$ cat src/rtl/muller_pkg.sv
// Shared types and the C-element update rule for the clocked Muller pipeline.
package muller_pkg;

  localparam int unsigned MULLER_MIN_DEPTH  = 2;
  localparam int unsigned MULLER_MAX_INPUTS = 32;

  typedef logic [MULLER_MAX_INPUTS-1:0] c_state_t;

  // Rise when every used input is 1, fall when every used input is 0, else hold.
  function automatic logic c_next(input c_state_t inputs, input logic current,
                                  input int unsigned n = MULLER_MAX_INPUTS);
    logic all_one;
    logic all_zero;
    all_one  = 1'b1;
    all_zero = 1'b1;
    for (int unsigned i = 0; i < MULLER_MAX_INPUTS; i++) begin
      if (i < n) begin
        all_one  = all_one & inputs[i];
        all_zero = all_zero & ~inputs[i];
      end
    end
    if (all_one) return 1'b1;
    if (all_zero) return 1'b0;
    return current;
  endfunction

endpackage

$ cat src/rtl/muller_pipe_clk_c.sv
// Clocked N-input C-element; also flags the cycle in which its output rises.
module muller_c_clk
  import muller_pkg::*;
#(
  parameter int unsigned N = 2
) (
  input  logic         clk,
  input  logic         rst,
  input  logic [N-1:0] in_i,
  output logic         c_o,
  output logic         rise_c_o
);

  if (N < 1 || N > MULLER_MAX_INPUTS) begin : g_bad_n
    $error("muller_c_clk: N out of range");
  end

  logic c_q;
  logic c_d;

  always_comb begin
    c_d = c_next(c_state_t'(in_i), c_q, N);
  end

  always_ff @(posedge clk or posedge rst) begin
    if (rst) c_q <= 1'b0;
    else     c_q <= c_d;
  end

  assign c_o      = c_q;
  assign rise_c_o = ~c_q & c_d;

endmodule

$ cat src/rtl/muller_pipe_clk.sv
// Clocked Muller micropipeline: DEPTH C-element stages with bundled-data registers.
// Optional input-protocol monitors are built when MULLER_PIPE_PROTOCOL_CHECK_EN is defined.
module muller_pipe_clk
  import muller_pkg::*;
#(
  parameter int unsigned WIDTH = 8,
  parameter int unsigned IN_CH = 1,
  parameter int unsigned DEPTH = 4
) (
  input  logic                   clk,
  input  logic                   rst,
  input  logic [IN_CH-1:0]       in_req,
  input  logic [IN_CH*WIDTH-1:0] in_data,
  output logic                   in_ack,
  output logic                   out_req,
  output logic [IN_CH*WIDTH-1:0] out_data,
  input  logic                   out_ack,
  output logic                   proto_err
);

  localparam int unsigned DW = IN_CH * WIDTH;

  if (DEPTH < MULLER_MIN_DEPTH) begin : g_bad_depth
    $error("muller_pipe_clk: DEPTH below minimum");
  end
  if (IN_CH < 1) begin : g_bad_in_ch
    $error("muller_pipe_clk: IN_CH must be at least 1");
  end

  logic [DEPTH-1:0] c_q;
  logic [DEPTH-1:0] rise_c;
  logic [DW-1:0]    data_q [DEPTH];

  // Stage 0 joins all input requests; the last stage listens to out_ack.
  for (genvar i = 0; i < DEPTH; i++) begin : g_stage
    if (i == 0) begin : g_first
      muller_c_clk #(.N(IN_CH + 1)) u_c (
        .clk     (clk),
        .rst     (rst),
        .in_i    ({~c_q[1], in_req}),
        .c_o     (c_q[i]),
        .rise_c_o(rise_c[i])
      );
    end else if (i == DEPTH - 1) begin : g_last
      muller_c_clk #(.N(2)) u_c (
        .clk     (clk),
        .rst     (rst),
        .in_i    ({~out_ack, c_q[i-1]}),
        .c_o     (c_q[i]),
        .rise_c_o(rise_c[i])
      );
    end else begin : g_mid
      muller_c_clk #(.N(2)) u_c (
        .clk     (clk),
        .rst     (rst),
        .in_i    ({~c_q[i+1], c_q[i-1]}),
        .c_o     (c_q[i]),
        .rise_c_o(rise_c[i])
      );
    end
  end

  // Data moves only when a stage accepts a new token (0->1 on its C-element).
  always_ff @(posedge clk or posedge rst) begin
    if (rst) begin
      for (int unsigned i = 0; i < DEPTH; i++) data_q[i] <= '0;
    end else begin
      if (rise_c[0]) data_q[0] <= in_data;
      for (int unsigned i = 1; i < DEPTH; i++) begin
        if (rise_c[i]) data_q[i] <= data_q[i-1];
      end
    end
  end

  assign in_ack   = c_q[0];
  assign out_req  = c_q[DEPTH-1];
  assign out_data = data_q[DEPTH-1];

`ifdef MULLER_PIPE_PROTOCOL_CHECK_EN
  logic [IN_CH-1:0] req_q;
  logic [DW-1:0]    dat_q;
  logic             err_q;
  logic             err_d;

  // Sticky flag: early request drop, early re-request, or data change while waiting.
  always_comb begin
    err_d = err_q;
    for (int unsigned j = 0; j < IN_CH; j++) begin
      if (req_q[j] && !in_req[j] && !c_q[0]) err_d = 1'b1;
      if (!req_q[j] && in_req[j] && c_q[0])  err_d = 1'b1;
      if (req_q[j] && in_req[j] && !c_q[0] &&
          (dat_q[j*WIDTH +: WIDTH] != in_data[j*WIDTH +: WIDTH])) err_d = 1'b1;
    end
  end

  always_ff @(posedge clk or posedge rst) begin
    if (rst) begin
      req_q <= '0;
      dat_q <= '0;
      err_q <= 1'b0;
    end else begin
      req_q <= in_req;
      dat_q <= in_data;
      err_q <= err_d;
    end
  end

  assign proto_err = err_q;
`else
  assign proto_err = 1'b0;
`endif

endmodule

$ cat config.mk
export PLATFORM = ihp-sg13g2
export DESIGN_NAME = muller_pipe_clk
export DESIGN_NICKNAME = d
export VERILOG_FILES = /design/src/rtl/muller_pkg.sv /design/src/rtl/muller_pipe_clk_c.sv /design/src/rtl/muller_pipe_clk.sv
export SDC_FILE = /design/constraint.sdc
export NUM_CORES = 1
export LEC_CHECK = 0
export ABC_CLOCK_PERIOD_IN_PS = 900
export BUFFER_PORTS_ARGS = -buffer_cell sg13g2_buf_2
export CORE_MARGIN = 25
export CORE_UTILIZATION = 49
export DETAILED_ROUTE_END_ITERATION = 7
export GPL_TIMING_DRIVEN = 0
export PLACE_DENSITY = 0.76
export SYNTH_ARGS = -nofsm -noshare
export SYNTH_HDL_FRONTEND = slang
export SYNTH_SLANG_ARGS = --single-unit
$ cat constraint.sdc
create_clock -name clk -period 0.9 [get_ports clk]
set_input_delay 0.135 -clock clk [delete_from_list [all_inputs] [get_ports clk]]
set_output_delay 0.135 -clock clk [all_outputs]
set_load 0.005 [all_outputs]
==> results of run 1 <==
[flip-flops by register name, summed over array words and instances (netlist names)]
name	flops
data_q	24
out_data	8
g_stage.g_mid.u_c.c_o	2
g_stage.g_first.u_c.c_o	1
g_stage.g_last.u_c.c_o	1
[cell families after synthesis]
logic type / count (synthesis) / share of synthesized area [%]
flops: 36 / 67.7
mux: 32 / 22.3
buf+inv: 16 / 4.53
compound gates: 8 / 2.79
simple gates: 4 / 2.37
other cells: 1 / 0.279
[routing by layer]
metal / global-route usage [%] / vias to the layer above
Metal1: - / 440
Metal2: 8.35 / 314
Metal3: 5.43 / 10
Metal4: 0 / 0
Metal5: 0 / -
[area by class of cell]
type | instances | share of cell area (%)
flip-flops and latches | 36 | 57.7
multi-input cells | 44 | 23.4
repair buffers | 29 | 9.74
clock buffers | 9 | 4.28
plain buffers | 10 | 2.43
inverters | 6 | 1.48
clock inverters | 4 | 0.713
tie cells | 1 | 0.238
[through the flow]
stage | worst slack, ns | instance area (µm²)
floorplan | 0.0421 | 2610
global placement | -0.0306 | 2800
detailed placement | -0.0724 | 2830
CTS | 0.0535 | 3060
global route | 0.0161 | 3060
finish | 0.0554 | 3060
[timing repair]
item,4_1_cts,5_1_grt
hold buffers,0,0
setup endpoints to repair,24,0
setup buffers,3,0
hold endpoints to repair,0,0
resized for setup,0,0
[worst max-delay path, cell delays in order, from the launching register on]
cell and delay (ns):
dfrbpq_1 0.24, inv_4 0.05, and3_1 0.12, buf_2 0.14
mux2_1 0.18
[synth_stat cells]
cell type,instances,area (µm²)
buf_2,1,9.07
mux2_1,32,581
inv_4,2,21.8
tielo,1,7.26
and3_1,1,12.7
a21oi_1,8,72.6
nor3_2,3,49.0
inv_1,4,21.8
dfrbpq_1,36,1760
buf_1,9,65.3
[worst max path at each step]
stage	start	endpoint	slack, ns	cells past startpoint
after global routing	g_stage[2].g_mid.u_c.c_o	data_q[19]	0.02	4
after detailed placement	g_stage[2].g_mid.u_c.c_o	out_data[3]	-0.07	3
after floorplan	g_stage[2].g_mid.u_c.c_o	out_data[0]	0.04	3
after CTS	g_stage[2].g_mid.u_c.c_o	data_q[19]	0.05	4
after global placement	g_stage[2].g_mid.u_c.c_o	out_data[5]	-0.03	3
final	g_stage[2].g_mid.u_c.c_o	data_q[19]	0.06	4
[where the power goes]
part	switching, mW	internal [mW]
combinational	0.387	0.875
sequential	0.305	3.29
clock	0.335	0.379
==> flow_summary_export.csv, run 1 <==
group,metric,value,unit
status,outcome,"finished, final reports clean",
cts,clock_sinks,36,
floorplanning,dieWidth,123,µm
timing,finalSetupViolCount,0,
cts,cts_buffer_depth,2,
synth,post_synth_inst_count,97,
timing,min_period_over_period,93.8,%
final_layout,fin_util,62.4,%
detailed_routing,postRouteAntennaNets,0,
placed_design,dp_cells,123,
detailed_routing,vias,764,
timing,maxSlewHeadroom,90.9,%
synth,synth_fp_nets,109,
detailed_routing,drc,0,
timing,tightest_slew,0.228,ns
global_route,grt_max_degree,9,
floorplanning,core,4900,µm²
floorplanning,num_rows,18,
worst_hold_path,hold_end,"g_stage[3].g_last.u_c.c_o",
detailed_routing,dr_wl_metal3,1.52,mm
power_and_ir_drop,vdd_drop_max,12.9,mV
placed_design,place.gp.congestion,0.461,
floorplanning,ios,23,
synth,synth.distinct_cells,10,
detailed_routing,drt-pass1-iter-count,4,
timing,drv_fanout,0,
synth,syn_area_per_cell,26.8,µm²
synth,ys_warn_count,1,
global_route,antenna_found_initial,0,
detailed_routing,wl_metal4,10,µm
synth,synth-seq-area-share,67.7,%
global_route,grt_pass1_vias,858,
final_layout,nNetsFinal,149,
cts,clk_latency,0.21,ns
timing,drv_slew,0,
final_layout,multi_input_area,715,µm²
placed_design,io_buffers,21,
floorplanning,start_util,53.1,%
synth,syn-cell-area,2600,µm²
detailed_routing,via_per_inst,5.50,
power_and_ir_drop,power_density,1820,nW/µm²
timing,final_hold_viol_count,0,
cts,clkTransAtPathRegs,0.04,ns
worst_hold_path,min_from,"out_ack",
final_layout,syn_to_final_growth,17.4,%
placed_design,post-dp-hpwl,2.63,mm
timing,holdWs,0.0819,ns
cts,cts_tree,"done",
detailed_routing,drt-metal2-wl,1.88,mm
critical_path,path_class,"flop to flop",
final_layout,drive_above_1_share,28.8,%
critical_path,regToRegEndpoint,"data_q[19]",
final_layout,layout.cells.non_filler,139,
timing,rsz0062_at_grt,"false",
global_route,grt_pass1_wl,5.41,mm
timing,min_period,0.845,ns
critical_path,crit_fanout,8,
synth,ys_ff_latch,36,
timing,setup_tns,0,ns
worst_hold_path,min_path_type,"primary input to flop",
floorplanning,n_tap_cell,0,
final_layout,final_common_cell,"dfrbpq_1",
cts,cts_inserted_buffers,9,
final_layout,final_cell_mix,"36 x dfrbpq_1, 32 x mux2_1, 22 x buf_2, 14 x buf_1, 9 x buf_4",
job,max_cap_violations,0,
global_route,gr-total-overflow,0,
final_layout,n_fill_cell,236,
detailed_routing,wl_per_cell,24.5,µm
power_and_ir_drop,total_power,5.57,mW
floorplanning,chipHeight,123,µm
global_route,grt_use_total,3.37,%
timing,clock.fmax,1180,MHz
critical_path,r2r-start,"g_stage[2].g_mid.u_c.c_o",
worst_hold_path,holdPathStages,2,
critical_path,crit_required,1.00,ns
final_layout,num_antenna_cells,0,
cts,clk_root_buffer_cell,"buf_4",
critical_path,reg2reg_depth,4,
detailed_routing,drt_iter0_markers,38,
detailed_routing,topRoutingLayerUsed,"Metal4",
critical_path,start_kind,"flop",
floorplanning,fp.dieArea,15100,µm²
cts,htreeDepth,3,
critical_path,worstPathArrival,0.94,ns
critical_path,regToRegSetupSlack,0.06,ns
timing,finClkSkew,0.00154,ns
detailed_routing,wirelength,3.41,mm
final_layout,seq_area,1760,µm²
power_and_ir_drop,p_leak,138,nW
critical_path,crit_path_end_kind,"flop",
Note: power is estimated with default switching activity, not from simulation.
==> run 2: changes to the inputs <==
- CORE_UTILIZATION: 49 -> 51
- CTS_BUF_LIST: unset -> sg13g2_buf_4 sg13g2_buf_8
- PLACE_DENSITY: 0.76 -> 0.78
==> run 2 against run 1 <==
Net effect:
- clock skew increased by 0.00053 ns
- first-iteration DRC count decreased by 34%
- utilization up 1.4 points
- routed wire length increased by 2.1%
- clock power grew 3%
- count of clock-buffer cells in the layout unchanged
- combinational power hardly changed
- largest power group unchanged
==> flow_summary_export.csv, run 2 (same netlist as run 1, synthesis figures left out) <==
group,metric,value,unit
detailed_routing,drc,0,
power_and_ir_drop,p_leak,131,nW
timing,maxSlewHeadroom,90.9,%
placed_design,place.gp.congestion,0.500,
power_and_ir_drop,share_comb_of_total_power,22.7,%
floorplanning,start_util,54.2,%
critical_path,r2r-start,"g_stage[1].g_mid.u_c.c_o",
global_route,grt_use_total,3.57,%
global_route,grt_max_degree,9,
critical_path,regToRegEndpoint,"data_q[23]",
floorplanning,ios,23,
final_layout,largest_register_ffs,24,
power_and_ir_drop,power_density,1830,nW/µm²
final_layout,regMostFlops,"data_q",
detailed_routing,drt_iter0_markers,25,
cts,clk_root_buffer_cell,"buf_4",
timing,drv_slew,0,
global_route,grt_pass1_wl,5.43,mm
timing,finClkSkew,0.00207,ns
final_layout,syn_to_final_growth,17.6,%
detailed_routing,via_per_inst,5.55,
critical_path,crit_required,1.00,ns
timing,tightest_slew,0.227,ns
detailed_routing,wl_per_cell,25.0,µm
timing,drv_fanout,0,
critical_path,worstPathArrival,0.95,ns
power_and_ir_drop,vdd_drop_max,18.8,mV
critical_path,crit_path_start,"g_stage[1].g_mid.u_c.c_o",
critical_path,cpPeakStageDelay,0.24,ns
detailed_routing,postRouteAntennaNets,0,
final_layout,drive_above_1_share,28.8,%
critical_path,cpMaxStageDelayCell,"dfrbpq_1",
global_route,gr-total-overflow,0,
critical_path,crit_fanout,8,
timing,finalSetupViolCount,0,
final_layout,nNetsFinal,149,
timing,min_period,0.855,ns
critical_path,path_cells,"inv_4 -> and3_1 -> buf_4 -> mux2_1",
power_and_ir_drop,swShare,18.8,%
power_and_ir_drop,clockPowerShare,13.1,%
critical_path,crit_end,"data_q[23]",
floorplanning,num_rows,18,
job,max_cap_violations,0,
floorplanning,dieWidth,121,µm
placed_design,dp_slack,-0.0679,ns
detailed_routing,wirelength,3.48,mm
global_route,antenna_found_initial,0,
floorplanning,fp.dieArea,14800,µm²
cts,cts_inserted_buffers,9,
floorplanning,core,4800,µm²
final_layout,n_fill_cell,224,
worst_hold_path,min_path_type,"primary input to flop",
power_and_ir_drop,power_frac_seq,64.2,%
timing,finalWorstSetupSlack,0.0454,ns
final_layout,multi_input_area,715,µm²
critical_path,path_class,"flop to flop",
final_layout,layout.cells.non_filler,139,
critical_path,crit_path_end_kind,"flop",
cts,cts_buffer_depth,2,
power_and_ir_drop,intPower,4.55,mW
detailed_routing,drt-pass1-iter-count,4,
critical_path,reg2reg_depth,4,
placed_design,dp_cells,123,
detailed_routing,vias,771,
timing,clock.fmax,1170,MHz
cts,clock_sinks,36,
cts,clkTransAtPathRegs,0.04,ns
final_layout,seq_area,1760,µm²
cts,cts.hold.buffers_added,0,
status,outcome,"finished, final reports clean",
cts,cts_tree,"done",
placed_design,io_buffers,21,
floorplanning,n_tap_cell,0,
final_layout,final_cell_mix,"36 x dfrbpq_1, 32 x mux2_1, 21 x buf_2, 14 x buf_1, 10 x buf_4",
timing,min_period_over_period,95.0,%
placed_design,post-dp-hpwl,2.63,mm
cts,htreeDepth,3,
critical_path,regToRegSetupSlack,0.05,ns
floorplanning,chipHeight,121,µm
final_layout,num_antenna_cells,0,
global_route,grt_pass1_vias,875,
critical_path,start_kind,"flop",
power_and_ir_drop,p_switching,1.05,mW
final_layout,final_common_cell,"dfrbpq_1",
timing,final_hold_viol_count,0,
cts,clk_latency,0.21,ns
[run 2: layout make-up]
cell class                      count  area share (%)
Clock inverter                      4           0.711
Tie cell                            1           0.237
Clock buffer                        9            4.27
Buffer                             10            2.61
Timing Repair Buffer               29            9.72
Multi-Input combinational cell     44            23.4
Inverter                            6            1.48
Sequential cell                    36            57.6
[run 2: timing repair]
item,4_1_cts,5_1_grt
pin swaps,3,0
gates resized for setup,0,1
setup buffers,3,0
endpoints found under the setup margin,24,8
[run 2: how the worst min path moves through the flow]
stage	cells past startpoint	slack [ns]	startpoint	end
4_1_cts	2	0.07	out_ack	g_stage[3].g_last.u_c.c_o
3_5_place_dp	2	0.30	out_ack	g_stage[3].g_last.u_c.c_o
3_3_place_gp	2	0.29	out_ack	g_stage[3].g_last.u_c.c_o
2_1_floorplan	1	0.21	out_ack	g_stage[3].g_last.u_c.c_o
5_1_grt	2	0.08	out_ack	g_stage[3].g_last.u_c.c_o
6_report	2	0.08	out_ack	g_stage[3].g_last.u_c.c_o
[run 2: layer usage]
metal	wire length, µm	share of wire [%]	global-route usage [%]	vias to the layer above
Metal5	0	0	0	-
Metal2	1910	55	8.63	326
Metal3	1550	45	5.94	3
Metal1	-	-	-	442
Metal4	13	0.37	0	0
[run 2: worst max-delay path, delay by kind of cell (launching register included)]
family	cells	cell delay (ns)
flip-flops	1	0.24
AND/OR/NAND/NOR	1	0.15
buffers and inverters	2	0.19
multiplexers	1	0.17
[run 2: per-stage QoR]
stage	TNS (ns)	area (µm²)	hold slack [ns]	power, mW	utilization (%)
3_3_place_gp	-0.368	2800	0.292	4.74	58.2
2_1_floorplan	0	2610	0.212	4.44	-
3_5_place_dp	-1.18	2830	0.300	4.84	59.0
5_1_grt	-0.0293	3060	0.0772	5.89	63.8
4_1_cts	0	3060	0.0737	5.65	63.6
6_report	0	3060	0.0810	5.61	63.8
[run 2: power by group through the flow]
stage | Sequential [mW] | Combinational, mW | Clock (mW)
after detailed placement | 3.64 | 1.20 | 0
after CTS | 3.61 | 1.29 | 0.752
after global routing | 3.67 | 1.40 | 0.811
final | 3.60 | 1.28 | 0.734
after floorplan | 3.52 | 0.917 | 0
after global placement | 3.60 | 1.15 | 0
==> run 3: changes to the inputs <==
- PLACE_DENSITY: 0.78 -> 0.85
==> run 3 against run 2 <==
Net effect:
- register-to-register slack about the same
- highest routed layer unchanged
- count of clock-buffer cells in the layout unchanged
- fmax up 0.45%
- flip-flop and latch count unchanged
- design area down 0.12%
- critical endpoint is now data_q[16]
- sequential share of layout area up 0.13 points
- critical path type unchanged
- combinational power about the same
- worst hold slack worse by 0.0018 ns
- sequential power about the same
- final cell count unchanged
- routed wire length up 7.8%
==> flow_summary_export.csv, run 3 (same netlist as run 1, synthesis figures left out) <==
group,metric,value,unit
timing,tightest_slew,0.234,ns
critical_path,worstPathArrival,0.94,ns
cts,clk_latency,0.22,ns
critical_path,reg2reg_depth,4,
critical_path,crit_required,0.99,ns
cts,cts_inserted_buffers,9,
critical_path,r2r-start,"g_stage[1].g_mid.u_c.c_o",
global_route,grt_max_degree,9,
global_route,antenna_found_initial,0,
floorplanning,core,4800,µm²
final_layout,regMostFlops,"data_q",
final_layout,nNetsFinal,149,
final_layout,final_cell_mix,"35 x dfrbpq_1, 32 x mux2_1, 22 x buf_2, 14 x buf_1, 9 x buf_4",
worst_hold_path,holdPathStages,2,
placed_design,post-dp-hpwl,2.79,mm
worst_hold_path,min_path_type,"primary input to flop",
global_route,grt_pass1_vias,904,
cts,cts_tree,"done",
timing,drv_fanout,0,
job,max_cap_violations,0,
floorplanning,n_tap_cell,0,
floorplanning,dieWidth,121,µm
detailed_routing,wirelength,3.75,mm
cts,clkTransAtPathRegs,0.04,ns
final_layout,final_common_cell,"dfrbpq_1",
timing,maxSlewHeadroom,90.7,%
detailed_routing,via_per_inst,5.57,
detailed_routing,drc,0,
floorplanning,chipHeight,121,µm
timing,rsz0062_at_grt,"false",
global_route,grt_pass1_wl,5.94,mm
detailed_routing,drt-pass1-iter-count,4,
detailed_routing,vias,774,
detailed_routing,postRouteAntennaNets,0,
global_route,grt_use_total,3.98,%
timing,setup_tns,0,ns
floorplanning,ios,23,
final_layout,drive_above_1_share,29.5,%
critical_path,start_kind,"flop",
critical_path,crit_fanout,8,
worst_hold_path,min_from,"out_ack",
power_and_ir_drop,p_leak,134,nW
detailed_routing,drt_iter0_markers,27,
timing,finalWorstSetupSlack,0.0493,ns
timing,clock.fmax,1180,MHz
power_and_ir_drop,power_density,1840,nW/µm²
cts,clk_root_buffer_cell,"buf_4",
final_layout,num_antenna_cells,0,
power_and_ir_drop,vdd_drop_max,7.25,mV
timing,drv_slew,0,
cts,cts.hold.buffers_added,0,
floorplanning,start_util,54.2,%
critical_path,path_class,"flop to flop",
worst_hold_path,hold_end,"g_stage[3].g_last.u_c.c_o",
critical_path,regToRegEndpoint,"data_q[16]",
placed_design,place.gp.congestion,0.511,
final_layout,finalInstanceArea,3060,µm²
cts,clock_sinks,36,
power_and_ir_drop,total_power,5.64,mW
timing,finalSetupViolCount,0,
cts,cts_buffer_depth,2,
floorplanning,fp.dieArea,14800,µm²
timing,holdWs,0.0791,ns
status,outcome,"finished, final reports clean",
timing,final_hold_viol_count,0,
cts,htreeDepth,3,
timing,min_period_over_period,94.5,%
final_layout,syn_to_final_growth,17.4,%
critical_path,regToRegSetupSlack,0.05,ns
timing,finClkSkew,0.00608,ns
timing,min_period,0.851,ns
placed_design,io_buffers,21,
detailed_routing,wl_per_cell,27.0,µm
global_route,gr-total-overflow,0,
placed_design,postPlaceCellArea,2830,µm²
floorplanning,num_rows,18,
final_layout,largest_register_ffs,24,
critical_path,crit_path_end_kind,"flop",
placed_design,dp_slack,-0.0876,ns
[run 3: cell count changes in the layout (fill, tap and decap cells not counted)]
cell      delta
buf_2        +1
buf_4        -1
dfrbpq_1     -1
dfrbpq_2     +1
[run 3: cell type report]
class / instances / area (µm²)
sequential: 36 / 1770
fill: 212 / 1740
multi-input combinational: 44 / 715
timing repair buffer: 29 / 298
clock buffer: 9 / 131
buffer: 10 / 74.4
inverter: 6 / 45.4
clock inverter: 4 / 21.8
tie: 1 / 7.26
[run 3: per-stage QoR]
step                instances  util [%]
finish                    139      63.7
floorplan                  97         -
global route              139      63.7
CTS                       139      63.6
detailed placement        123      59.0
global placement          118      58.2
[run 3: worst max path at each step]
stage | from | endpoint | slack (ns) | depth (start not counted)
after floorplan | g_stage[2].g_mid.u_c.c_o | out_data[0] | 0.04 | 3
after global placement | g_stage[2].g_mid.u_c.c_o | out_data[3] | -0.02 | 3
after detailed placement | g_stage[2].g_mid.u_c.c_o | out_data[2] | -0.09 | 3
after CTS | g_stage[2].g_mid.u_c.c_o | data_q[23] | 0.02 | 4
after global routing | g_stage[1].g_mid.u_c.c_o | data_q[21] | 0.01 | 4
final | g_stage[1].g_mid.u_c.c_o | data_q[16] | 0.05 | 4
[run 3: per-layer routing]
| metal | global-route usage [%] | vias up | routed length (µm) |
|---|---|---|---|
| Metal5 | 0 | - | 0 |
| Metal4 | 0 | 0 | 10 |
| Metal3 | 6.09 | 2 | 1620 |
| Metal2 | 10.3 | 331 | 2120 |
| Metal1 | - | 441 | - |
[run 3: worst max-delay path, cell delays in order, from the launching register on]
cell      delay (ns)
dfrbpq_1        0.23
inv_4           0.05
and3_1          0.12
buf_2           0.15
mux2_1          0.19
[run 3: what timing repair did]
action | CTS | global route
setup buffers | 3 | 0
gates resized for setup | 0 | 1
cloned | 0 | 0
endpoints found under the setup margin | 24 | 6
pin swaps | 3 | 0
[run 3: power by group]
part / total (mW) / switching, mW / internal (mW)
clock network: 0.730 / 0.350 / 0.379
logic: 1.29 / 0.411 / 0.875
registers: 3.62 / 0.331 / 3.29
